File: src/rtl/ex_block.sv
// Execute stage: operand forwarding, immediate select, single-cycle ALU and a
// shift-add multiplier that stalls upstream for WIDTH cycles.
module ex_block #(
   parameter int WIDTH   = 16,
   parameter int SHAMT_W = 4
) (
   input  logic             clk,
   input  logic             reset,
   input  logic             valid_in,
   input  logic [3:0]       op_dec,
   input  logic [WIDTH-1:0] A,
   input  logic [WIDTH-1:0] B,
   input  logic [WIDTH-1:0] imm,
   input  logic             imm_sel,
   input  logic [1:0]       fwd_a_sel,
   input  logic [1:0]       fwd_b_sel,
   input  logic [WIDTH-1:0] ans_dm,
   input  logic             mem_en_in,
   input  logic             mem_rw_in,
   input  logic             mem_mux_sel_in,
   output logic [WIDTH-1:0] ans_ex,
   output logic [WIDTH-1:0] DM_data,
   output logic             mem_en_ex,
   output logic             mem_rw_ex,
   output logic             mem_mux_sel_dm,
   output logic             zero_ex,
   output logic             carry_ex,
   output logic             stall_ex
);

   localparam int CNT_W = $clog2(WIDTH);
   localparam logic [CNT_W-1:0] CNT_LAST = CNT_W'(WIDTH - 1);
   localparam logic [3:0] OP_MUL = 4'd8;

   typedef enum logic {IDLE, BUSY} state_t;

   state_t           state_q, state_d;
   logic [CNT_W-1:0] cnt_q, cnt_d;
   logic [WIDTH-1:0] ans_q, ans_d, data_q, data_d;
   logic [WIDTH-1:0] acc_q, acc_d, mcand_q, mcand_d, mplr_q, mplr_d, ldata_q, ldata_d;
   logic             en_q, en_d, rw_q, rw_d, mux_q, mux_d;
   logic             len_q, len_d, lrw_q, lrw_d, lmux_q, lmux_d;
   logic             zero_q, zero_d, carry_q, carry_d, stall_q, stall_d;

   logic [WIDTH-1:0] opA, fB, opB, res, step_acc;
   logic [WIDTH:0]   sum;
   logic             cout;

   // Forwarding from ans_ex reads the register, never the ALU output.
   always_comb begin
      opA = (fwd_a_sel == 2'd1) ? ans_q : (fwd_a_sel == 2'd2) ? ans_dm : A;
      fB  = (fwd_b_sel == 2'd1) ? ans_q : (fwd_b_sel == 2'd2) ? ans_dm : B;
      opB = imm_sel ? imm : fB;
   end

   always_comb begin
      res  = '0;
      sum  = '0;
      cout = carry_q;
      case (op_dec)
         4'd0: begin
            sum  = {1'b0, opA} + {1'b0, opB};
            res  = sum[WIDTH-1:0];
            cout = sum[WIDTH];
         end
         4'd1: begin
            res  = opA - opB;
            cout = (opA < opB);
         end
         4'd2: res = opA & opB;
         4'd3: res = opA | opB;
         4'd4: res = opA ^ opB;
         4'd5: res = ~opA;
         4'd6: res = opA << opB[SHAMT_W-1:0];
         4'd7: res = $signed(opA) >>> opB[SHAMT_W-1:0];
         4'd9: res = opB;
         default: res = '0;
      endcase
   end

   assign step_acc = acc_q + (mplr_q[0] ? mcand_q : '0);

   always_comb begin
      state_d = state_q;
      cnt_d   = cnt_q;
      ans_d   = ans_q;
      data_d  = data_q;
      zero_d  = zero_q;
      carry_d = carry_q;
      stall_d = stall_q;
      acc_d   = acc_q;
      mcand_d = mcand_q;
      mplr_d  = mplr_q;
      ldata_d = ldata_q;
      len_d   = len_q;
      lrw_d   = lrw_q;
      lmux_d  = lmux_q;
      en_d    = 1'b0;
      rw_d    = 1'b0;
      mux_d   = 1'b0;
      case (state_q)
         IDLE: begin
            if (valid_in && op_dec == OP_MUL) begin
               mcand_d = opA;
               mplr_d  = opB;
               acc_d   = '0;
               cnt_d   = '0;
               ldata_d = fB;
               len_d   = mem_en_in;
               lrw_d   = mem_rw_in;
               lmux_d  = mem_mux_sel_in;
               stall_d = 1'b1;
               state_d = BUSY;
            end else if (valid_in) begin
               ans_d   = res;
               data_d  = fB;
               zero_d  = (res == '0);
               carry_d = cout;
               en_d    = mem_en_in;
               rw_d    = mem_rw_in;
               mux_d   = mem_mux_sel_in;
            end
         end
         BUSY: begin
            acc_d   = step_acc;
            mcand_d = mcand_q << 1;
            mplr_d  = mplr_q >> 1;
            cnt_d   = cnt_q + 1'b1;
            // Last step: the product is step_acc, so it is written directly.
            if (cnt_q == CNT_LAST) begin
               ans_d   = step_acc;
               zero_d  = (step_acc == '0);
               data_d  = ldata_q;
               en_d    = len_q;
               rw_d    = lrw_q;
               mux_d   = lmux_q;
               stall_d = 1'b0;
               state_d = IDLE;
            end
         end
         default: state_d = IDLE;
      endcase
   end

   always_ff @(posedge clk) begin
      if (!reset) begin
         state_q <= IDLE;
         cnt_q   <= '0;
         ans_q   <= '0;
         data_q  <= '0;
         zero_q  <= 1'b0;
         carry_q <= 1'b0;
         stall_q <= 1'b0;
         acc_q   <= '0;
         mcand_q <= '0;
         mplr_q  <= '0;
         ldata_q <= '0;
         len_q   <= 1'b0;
         lrw_q   <= 1'b0;
         lmux_q  <= 1'b0;
         en_q    <= 1'b0;
         rw_q    <= 1'b0;
         mux_q   <= 1'b0;
      end else begin
         state_q <= state_d;
         cnt_q   <= cnt_d;
         ans_q   <= ans_d;
         data_q  <= data_d;
         zero_q  <= zero_d;
         carry_q <= carry_d;
         stall_q <= stall_d;
         acc_q   <= acc_d;
         mcand_q <= mcand_d;
         mplr_q  <= mplr_d;
         ldata_q <= ldata_d;
         len_q   <= len_d;
         lrw_q   <= lrw_d;
         lmux_q  <= lmux_d;
         en_q    <= en_d;
         rw_q    <= rw_d;
         mux_q   <= mux_d;
      end
   end

   assign ans_ex         = ans_q;
   assign DM_data        = data_q;
   assign mem_en_ex      = en_q;
   assign mem_rw_ex      = rw_q;
   assign mem_mux_sel_dm = mux_q;
   assign zero_ex        = zero_q;
   assign carry_ex       = carry_q;
   assign stall_ex       = stall_q;

endmodule

File: config.mk
export PLATFORM = asap7
export DESIGN_NAME = ex_block
export DESIGN_NICKNAME = d
export VERILOG_FILES = /design/src/rtl/ex_block.sv
export SDC_FILE = /design/constraint.sdc
export NUM_CORES = 1
export LEC_CHECK = 0
export ABC_AREA = 1
export BUFFER_PORTS_ARGS = -buffer_cell BUFx3_ASAP7_75t_R
export CORE_ASPECT_RATIO = 1.4
export CORE_UTILIZATION = 25
export CORNER = TC
export CTS_BUF_LIST = BUFx2_ASAP7_75t_R BUFx4_ASAP7_75t_R BUFx8_ASAP7_75t_R
export DETAILED_ROUTE_END_ITERATION = 12
export PLACE_DENSITY_LB_ADDON = 0.2
export SLEW_MARGIN = 40
export SYNTH_ARGS = -nofsm -noshare
export SYNTH_HDL_FRONTEND = slang
export SYNTH_SLANG_ARGS = --single-unit
File: constraint.sdc
# times in ps, capacitances in fF
create_clock -name clk -period 720 [get_ports clk]
set_input_delay 36 -clock clk [delete_from_list [all_inputs] [get_ports clk]]
set_output_delay 36 -clock clk [all_outputs]
set_load 2 [all_outputs]
==> results of run 1 <==
-- synth_stat cells (2+ instances only) --
library cell and count:
AO32x1 3, OR3x1 12, BUFx2 65, FAx1 9, AND4x1 2, OA211x2 5
NAND3x1 19, AOI211x1 6, AOI21x1 214, AO221x1 2, OR5x1 3, MAJx2 12
OR2x2 4, NOR2x2 13, AO22x1 31, AND2x2 116, XNOR2x2 4, BUFx4 2
OAI22x1 7, XOR2x2 27, BUFx12f 3, INVx1 202, OA21x2 55, AO21x1 142
NOR3x1 10, BUFx4f 3, OAI21x1 178, NAND2x2 6, BUFx6f 5, BUFx3 12
NAND2x1 210, AOI221x1 2, AOI22x1 8, INVx2 15, DFFHQNx1 110, AND3x1 28
NOR2x1 150
-- layout make-up --
| type | instances | area (um^2) |
|---|---|---|
| multi-input cells | 1281 | 135 |
| clock buffers | 9 | 1.57 |
| repair buffers | 186 | 16.8 |
| well taps | 236 | 6.88 |
| inverters | 219 | 10.0 |
| flip-flops and latches | 110 | 32.1 |
| fillers | 3509 | 528 |
| clock inverters | 7 | 1.01 |
-- kinds of logic (layout without fill, tap and decap cells) --
kind of cell    after synthesis  after routing
xor+xnor                     31             31
fa+ha+maj                    21             21
compound gates              656            656
flops                       110            110
buf+inv                     310            421
simple gates                573            573
-- metal layers --
layer | up-vias | GRT usage (%) | wire (um) | part of all wire (%)
M1 | 5813 | - | - | -
M2 | 8706 | 18.8 | 2350 | 37
M3 | 616 | 21.2 | 3560 | 55
M4 | 112 | 1.13 | 331 | 5.2
M5 | 0 | 1.95 | 179 | 2.8
M6 | 0 | 0 | 0 | 0
M7 | - | 0 | 0 | 0
-- flip-flops by register name, summed over array words and instances, names as in the netlist --
signal and flops:
cnt_q 4, mcand_q 16, lmux_q 1, zero_ex 1, stall_ex 1, ans_ex 16
DM_data 16, acc_q 16, ldata_q 16, state_q 1, len_q 1, mem_rw_ex 1
lrw_q 1, carry_ex 1, mem_en_ex 1, mplr_q 16, mem_mux_sel_dm 1
-- how the worst max path moves through the flow --
| stage | startpoint | to | slack [ps] | cells past startpoint |
|---|---|---|---|---|
| 2_1_floorplan | fwd_b_sel[1] | zero_ex | 30 | 26 |
| 3_3_place_gp | fwd_b_sel[0] | zero_ex | 30 | 25 |
| 3_5_place_dp | fwd_b_sel[0] | zero_ex | 28 | 25 |
| 4_1_cts | ans_ex[0] | ans_ex[15] | 58 | 23 |
| 5_1_grt | ans_ex[0] | ans_ex[15] | 30 | 23 |
| 6_report | ans_ex[0] | ans_ex[15] | 51 | 23 |
-- worst max-delay path: cells and delay by family, from the launching register on --
family | cells | cell delay, ps
AO/OA/AOI/OAI | 12 | 287
AND/OR/NAND/NOR | 5 | 124
adder cells (fa/ha/maj) | 3 | 113
buffers and inverters | 3 | 77
flip-flops | 1 | 58
-- power breakdown --
group / switching, mW / internal, mW / total (mW)
sequential: 0.00609 / 0.189 / 0.195
clock: 0.0752 / 0.0499 / 0.125
combinational: 0.229 / 0.124 / 0.353
-- stage by stage --
step           area [um^2]  power (mW)  hold slack [ps]  setup WS, ps
2_1_floorplan          185       0.476             46.8          29.9
4_1_cts                203       0.675             13.0          57.5
3_3_place_gp           200       0.554             63.1          29.9
3_5_place_dp           201       0.554             63.2          27.8
5_1_grt                203       0.695             12.1          30.3
6_report               203       0.673             15.7          51.3
==> results_dict.tcl, run 1 <==
set metrics [dict create \
    core.rowCount 118 \
    drv_slew 0 \
    cts_tree "built" \
    max_stage_delay_ps 58 \
    area_growth_syn_to_layout_pct 9.92 \
    clock-root-buffer "BUFx8" \
    gp_congestion 0.616 \
    start_util_pct 25.3 \
    end_kind "register" \
    fmax_mhz 1500 \
    numCtsBuffers 9 \
    async_flop_share_pct 0 \
    cts_sinks 110 \
    grt_pass1_wl_um 9090 \
    synth_comb_area_leader "compound AO/OA/AOI/OAI gates" \
    tightest_slew_ps 180 \
    synth_top_cell_by_area "DFFHQNx1" \
    grt_max_degree 58 \
    p_leak_nw 175 \
    synth-xor-area-share_pct 2.69 \
    gr-total-overflow 0 \
    synth_compound_area_share_pct 39.5 \
    criticalPathCategory "reg2reg" \
    outcome "finished, final reports clean" \
    ioPinCount 117 \
    cts_hold_buf 3 \
    synth_top_area_share_pct 17.3 \
    final_cells 2048 \
    core-area_um2 731 \
    ys.flop_type "DFFHQNx1" \
    dr.pass1.iters 4 \
    finalSetupViolations 0 \
    finClkSkew_ps 4.29 \
    dieArea_um2 855 \
    die_h_um 34.2 \
    hold_viol_final 0 \
    rsz0062_at_grt "no" \
    place_hpwl_um 5280 \
    clkTransAtPathRegs_ps 22 \
    fin_setup_tns_ps 0 \
    wl_um 6420 \
    clk_latency_ps 60 \
    syn_area_um2 185 \
    fp.dieW_um 25.0 \
    track_usage_pct 9.00 \
    rr_endpoint "ans_ex[15]" \
    crit_chain "INVx1 > NOR2x1 > AOI21x1 > AOI21x1 > FAx1 > INVx1 > OAI21x1 > AOI21x1 > NOR3x1 > OAI21x1 > AO21x1 > OA21x2 > FAx1 > INVx1 > FAx1 > AOI22x1 > OA21x2 > NAND2x1 > AO21x1 > OR5x1 > AOI21x1 > NOR2x1 > OA21x2" \
    cts_resized 0 \
    post_cts.repair.setup_buffers 0 \
    cp-start-kind "register" \
    ys_types 43 \
    r2r-start "ans_ex[0]" \
    arrival_ps 724 \
    clockBufferDepth 2 \
    antenna_cells 0 \
    p_per_area_mw_per_mm2 3310 \
    drc 0 \
    dp_cells 2029 \
    layout_commonest_cell "AOI21x1" \
    worstHoldStart "mem_rw_in" \
    drt-initial-drc-count 196 \
    syn_area_per_cell_um2 0.109 \
    slew-limit-headroom_pct 43.7 \
    ff2ff_setup_slack_ps 51 \
    finalCritPeriodShare_pct 92.9 \
    crit_top_cell "AOI21x1" \
    port_buffers 116 \
    final_nets 1895 \
    final_cell_mix "214 x AOI21x1, 210 x NAND2x1, 199 x INVx1" \
    synth_area_leaders "DFFHQNx1 17%, AOI21x1 13%, OAI21x1 11%" \
    synth_fa_ha_area_share_pct 1.84 \
    ys_ff_latch 110 \
    wl_per_cell_um 3.13 \
    vias 15247 \
    yosys_warnings 1 \
    ir_worst_vdd_mv 1.14 \
    grt_pass1_vias 13719 \
    required_ps 775 \
    slowest_stage "DFFHQNx1" \
    min_path_cells 3 \
    final_core_util_pct 27.8 \
    seq_area_frac_synth_pct 17.3 \
    ant_nets 0 \
    final_layout_size_suffix_gt1_share_pct 25.8 \
    hold_class "in2reg" \
    synthesis.instances 1701 \
    htreeDepth 3 \
    synth-simple-area-share_pct 28.9 \
    synth_nets 1789 \
    cp_max_fo 4 \
    vias_per_cell 7.44 \
    fin_crit_ps 669 \
    cap_violations 0 \
    holdPathEnd "lrw_q" \
    reg2reg_depth 23 \
]
No activity file was read; power rests on OpenSTA's default activity.
==> inputs of run 2 (changes only) <==
--- a/config.mk
+++ b/config.mk
@@ -8,11 +8,13 @@
 export ABC_AREA = 1
 export BUFFER_PORTS_ARGS = -buffer_cell BUFx3_ASAP7_75t_R
 export CORE_ASPECT_RATIO = 1.4
+export CORE_MARGIN = 2.5
 export CORE_UTILIZATION = 25
 export CORNER = TC
 export CTS_BUF_LIST = BUFx2_ASAP7_75t_R BUFx4_ASAP7_75t_R BUFx8_ASAP7_75t_R
 export DETAILED_ROUTE_END_ITERATION = 12
 export PLACE_DENSITY_LB_ADDON = 0.2
+export REMOVE_ABC_BUFFERS = 1
 export SLEW_MARGIN = 40
 export SYNTH_ARGS = -nofsm -noshare
 export SYNTH_HDL_FRONTEND = slang
==> results_dict.tcl, run 2 (synthesis gave the netlist of run 1 again) <==
set metrics [dict create \
    outcome "finished, final reports clean" \
    cp_max_fo 4 \
    crit_top_cell "AOI21x1" \
    clkTransAtPathRegs_ps 24 \
    nFillCells 3470 \
    finClkSkew_ps 5.41 \
    drt-initial-drc-count 197 \
    min_path_cells 3 \
    final_cell_mix "214 x AOI21x1, 210 x NAND2x1, 199 x INVx1" \
    crit_family "compound AO/OA/AOI/OAI gates" \
    clk_latency_ps 62 \
    core-area_um2 731 \
    cts_resized 0 \
    fp.dieW_um 28.0 \
    wl_m4_um 343 \
    fin_setup_tns_ps 0 \
    gr-total-overflow 0 \
    area_growth_syn_to_layout_pct 10.4 \
    swShare_pct 45.6 \
    reg2reg_depth 23 \
    place_hpwl_um 5220 \
    finalCritPeriodShare_pct 95.5 \
    grt_max_degree 65 \
    drv_slew 0 \
    drt-m2-wl_um 2300 \
    layout_commonest_cell "AOI21x1" \
    port_buffers 116 \
    rsz0062_at_grt "no" \
    clkPwrFrac_pct 18.4 \
    start_util_pct 25.3 \
    core.rowCount 118 \
    hold_viol_final 0 \
    wl_per_cell_um 3.07 \
    p_leak_nw 176 \
    track_usage_pct 7.05 \
    gp_congestion 0.599 \
    slowest_stage "DFFHQNx1" \
    htreeDepth 3 \
    final_nets 1897 \
    hold_class "in2reg" \
    finalSetupViolations 0 \
    vias 15114 \
    cts_sinks 110 \
    r2r-start "ans_ex[0]" \
    drc 0 \
    clockBufferDepth 2 \
    ant_nets 0 \
    die_h_um 37.2 \
    ff2ff_setup_slack_ps 32 \
    crit_chain "INVx1 > NOR2x1 > AOI21x1 > AOI21x1 > FAx1 > INVx1 > OAI21x1 > AOI21x1 > NOR3x1 > OAI21x1 > AO21x1 > OA21x2 > FAx1 > INVx1 > FAx1 > AOI22x1 > OA21x2 > NAND2x1 > AO21x1 > OR5x1 > AOI21x1 > NOR2x1 > OA21x2" \
    slew-limit-headroom_pct 40.3 \
    arrival_ps 744 \
    vias_per_cell 7.37 \
    cp-start-kind "register" \
    grt_pass1_vias 13808 \
    wl_um 6290 \
    antenna_cells 0 \
    cap_violations 0 \
    required_ps 776 \
    clock-root-buffer "BUFx8" \
    rr_endpoint "ans_ex[15]" \
    worstHoldStart "mem_rw_in" \
    power_frac_comb_pct 52.3 \
    tightest_slew_ps 191 \
    internal-power_mw 0.361 \
    wl_m3_um 3380 \
    power.switching_mw 0.302 \
    fin_crit_ps 688 \
    grt_pass1_wl_um 8890 \
    power_frac_seq_pct 29.3 \
    ir_worst_vdd_mv 1.24 \
    holdPathEnd "lrw_q" \
    cts_tree "built" \
    final_layout_size_suffix_gt1_share_pct 25.9 \
    fmax_mhz 1450 \
    criticalPathCategory "reg2reg" \
    path_buf_inv 3 \
    numCtsBuffers 9 \
    dp_worst_setup_slack_ps 19.6 \
    setup_slack_ps 32.3 \
    post_cts.repair.setup_buffers 0 \
    end_kind "register" \
    max_stage_delay_ps 74 \
    p_per_area_mw_per_mm2 3250 \
    dieArea_mm2 0.00104 \
    ioPinCount 117 \
    dr.pass1.iters 4 \
]
-- run 2: layer usage --
| metal | global-route usage (%) | up-vias |
|---|---|---|
| M1 | - | 5817 |
| M6 | 0 | 0 |
| M4 | 1.19 | 115 |
| M5 | 2.13 | 2 |
| M3 | 16.1 | 614 |
| M2 | 14.4 | 8566 |
| M7 | 0 | - |
-- run 2: repair_timing --
| action | 4_1_cts | 5_1_grt |
|---|---|---|
| endpoints found under the setup margin | 0 | 0 |
| hold buffers | 3 | 0 |
| hold endpoints to repair | 3 | 0 |
-- run 2: worst max-delay path by stage --
stage	from	end	cells after the start
4_1_cts	ans_ex[0]	ans_ex[15]	23
6_report	ans_ex[0]	ans_ex[15]	23
3_3_place_gp	fwd_b_sel[1]	zero_ex	24
3_5_place_dp	fwd_b_sel[1]	zero_ex	24
2_1_floorplan	state_q	ans_ex[10]	6
5_1_grt	ans_ex[0]	ans_ex[15]	23
-- run 2: worst min-delay path: stages --
cell and delay, ps:
BUFx2 15, BUFx3 17, OA21x2 22
-- run 2: layout make-up --
class	instances	area [um^2]	share of cell area (%)
multi-input combinational	1281	135	66.1
sequential	110	32.1	15.7
timing repair buffer	188	17.5	8.57
inverter	219	10.0	4.90
tap	236	6.88	3.37
clock buffer	9	1.57	0.771
clock inverter	7	1.12	0.550
-- run 2: per-stage QoR --
step	power [mW]	util (%)	area (um^2)	instances	hold WS (ps)
3_5_place_dp	0.547	27.5	201	2029	63.5
4_1_cts	0.665	27.9	204	2048	8.96
3_3_place_gp	0.546	27.3	200	2025	63.5
2_1_floorplan	0.466	-	177	1610	39.1
6_report	0.663	27.9	204	2050	14.2
5_1_grt	0.686	27.9	204	2050	9.65
-- run 2: power groups by stage --
stage | clock (mW) | combinational (mW) | sequential [mW]
2_1_floorplan | 0 | 0.265 | 0.201
3_3_place_gp | 0 | 0.345 | 0.202
3_5_place_dp | 0 | 0.345 | 0.202
4_1_cts | 0.124 | 0.347 | 0.194
5_1_grt | 0.129 | 0.362 | 0.195
6_report | 0.122 | 0.347 | 0.194
==> inputs of run 3 (changes only) <==
--- a/config.mk
+++ b/config.mk
@@ -5,7 +5,6 @@
 export SDC_FILE = /design/constraint.sdc
 export NUM_CORES = 1
 export LEC_CHECK = 0
-export ABC_AREA = 1
 export BUFFER_PORTS_ARGS = -buffer_cell BUFx3_ASAP7_75t_R
 export CORE_ASPECT_RATIO = 1.4
 export CORE_MARGIN = 2.5
==> results_dict.tcl, run 3 <==
set metrics [dict create \
    outcome "finished, final reports clean" \
    core.rowCount 121 \
    finClkSkew_ps 5.65 \
    ys_types 51 \
    cp_max_fo 4 \
    total_power_mw 0.656 \
    layout_commonest_cell "BUFx3" \
    core-area_um2 767 \
    drt-initial-drc-count 361 \
    synth_area_leaders "DFFHQNx1 17%, NAND2x1 8.1%, OA211x2 7.9%" \
    drv_slew 0 \
    arrival_ps 775 \
    dieArea_mm2 0.00108 \
    rsz0062_at_grt "yes" \
    syn_area_um2 194 \
    path_buf_inv 2 \
    cp.depth 28 \
    cts_tree "built" \
    port_buffers 116 \
    final_layout_size_suffix_gt1_share_pct 44.0 \
    fp.dieW_um 28.6 \
    gp_congestion 0.601 \
    antenna_cells 0 \
    swShare_pct 40.5 \
    yosysMostFrequentCell "NAND2x1" \
    endpoint "ans_ex[15]" \
    vias_per_cell 8.53 \
    finalCritPeriodShare_pct 99.8 \
    required_ps 776 \
    drt-m2-wl_um 2560 \
    p_per_area_mw_per_mm2 3120 \
    fin_crit_ps 719 \
    power_frac_comb_pct 52.3 \
    power_frac_seq_pct 29.8 \
    grt_pass1_wl_um 9920 \
    final_cell_mix "184 x BUFx3, 179 x NAND2x1, 136 x OA21x2" \
    nFillCells 3597 \
    grt_max_degree 60 \
    slowest_stage "DFFHQNx1" \
    reg2reg_depth 28 \
    power.switching_mw 0.266 \
    vias 17261 \
    synthesis.instances 1704 \
    ys.flop_type "DFFHQNx1" \
    criticalPathCategory "reg2reg" \
    p_leak_nw 188 \
    gr-total-overflow 0 \
    final_nets 1864 \
    startpoint "acc_q[0]" \
    wl_m3_um 3860 \
    tightest_slew_ps 167 \
    end_kind "register" \
    fmax_mhz 1390 \
    synth_top_cell_by_area "DFFHQNx1" \
    ant_nets 0 \
    ioPinCount 117 \
    rr_endpoint "ans_ex[15]" \
    cts_sinks 110 \
    seq_area_frac_synth_pct 16.5 \
    wl_um 7080 \
    drc 0 \
    ys_ff_latch 110 \
    start_util_pct 25.3 \
    clockBufferDepth 2 \
    finalSetupViolations 0 \
    numCtsBuffers 9 \
    slew-limit-headroom_pct 47.8 \
    wl_m4_um 454 \
    syn_area_per_cell_um2 0.114 \
    hold_viol_final 0 \
    yosys_warnings 1 \
    ff2ff_setup_slack_ps 1 \
    synth_top_area_share_pct 16.5 \
    dr.max_layer_used "M5" \
    ir_worst_vdd_mv 1.12 \
    htreeDepth 3 \
    internal-power_mw 0.390 \
    crit_family "compound AO/OA/AOI/OAI gates" \
    synthTopCellsByCount "179 x NAND2x1, 136 x OA21x2, 132 x OA211x2, 110 x DFFHQNx1, 108 x NOR2x1" \
    clk_latency_ps 63 \
    r2r-start "acc_q[0]" \
    max_stage_delay_ps 55 \
    cp-start-kind "register" \
    area_growth_syn_to_layout_pct 8.35 \
    clkTransAtPathRegs_ps 21 \
    clkPwrFrac_pct 17.9 \
    grt_pass1_vias 14963 \
    clock-root-buffer "BUFx8" \
    dr.pass1.iters 4 \
    track_usage_pct 7.51 \
    die_h_um 38.0 \
    cap_violations 0 \
    hold_class "in2reg" \
    place_hpwl_um 5720 \
    async_flop_share_pct 0 \
    wl_per_cell_um 3.50 \
    whs_ps 6.60 \
]
run 3: final cells by class:
type                    instances  area, um^2  area share, %
multi-input cells            1350         146           69.3
flip-flops and latches        110        32.1           15.3
repair buffers                195        18.3           8.69
well taps                     242        7.06           3.35
inverters                     110        4.99           2.37
clock buffers                   9        1.57          0.748
clock inverters                 7       0.583          0.277
run 3: what timing repair did:
item,in CTS,in global routing
setup buffers,3,0
endpoints found under the setup margin,4,4
resized for setup,2,1
hold endpoints to repair,1,0
pin swaps,5,6
hold buffers,1,0
run 3: cell families after synthesis:
group / share of synthesized area (%)
compound gates: 37.2
xor+xnor: 2.73
fa+ha+maj: 2.57
buf+inv: 8.41
flops: 16.5
simple gates: 32.6
run 3: worst min-delay path by stage:
stage,startpoint,endpoint,slack [ps],cells after the start
after floorplan,reset,acc_q[0],38,1
after global placement,mplr_q[15],mplr_q[15],68,2
after detailed placement,mplr_q[15],mplr_q[15],68,2
after CTS,mem_rw_in,lrw_q,0.5,2
after global routing,mem_rw_in,lrw_q,2,2
final,mem_rw_in,lrw_q,7,2
run 3: power by group through the flow:
stage	Clock [mW]	Sequential, mW	Combinational (mW)
3_3_place_gp	0	0.203	0.338
3_5_place_dp	0	0.203	0.340
2_1_floorplan	0	0.203	0.250
6_report	0.117	0.196	0.344
4_1_cts	0.119	0.196	0.341
5_1_grt	0.125	0.196	0.355
run 3: layer usage:
metal	up-vias	global-route usage [%]
M1	6274	-
M2	9845	15.3
M3	1019	17.5
M4	123	1.22
M5	0	1.78
M6	0	0
M7	-	0
run 3: through the flow:
step           utilization (%)  worst slack (ps)  std cells  area (um^2)  setup TNS (ps)
2_1_floorplan                -              -208       1570          183           -9679
3_3_place_gp              26.9             -35.3       1998          207           -96.1
3_5_place_dp              27.0             -36.7       2001          207            -102
4_1_cts                   27.3             -4.51       2021          210           -4.51
5_1_grt                   27.4             -25.4       2023          210           -52.2
6_report                  27.4              1.45       2023          210               0
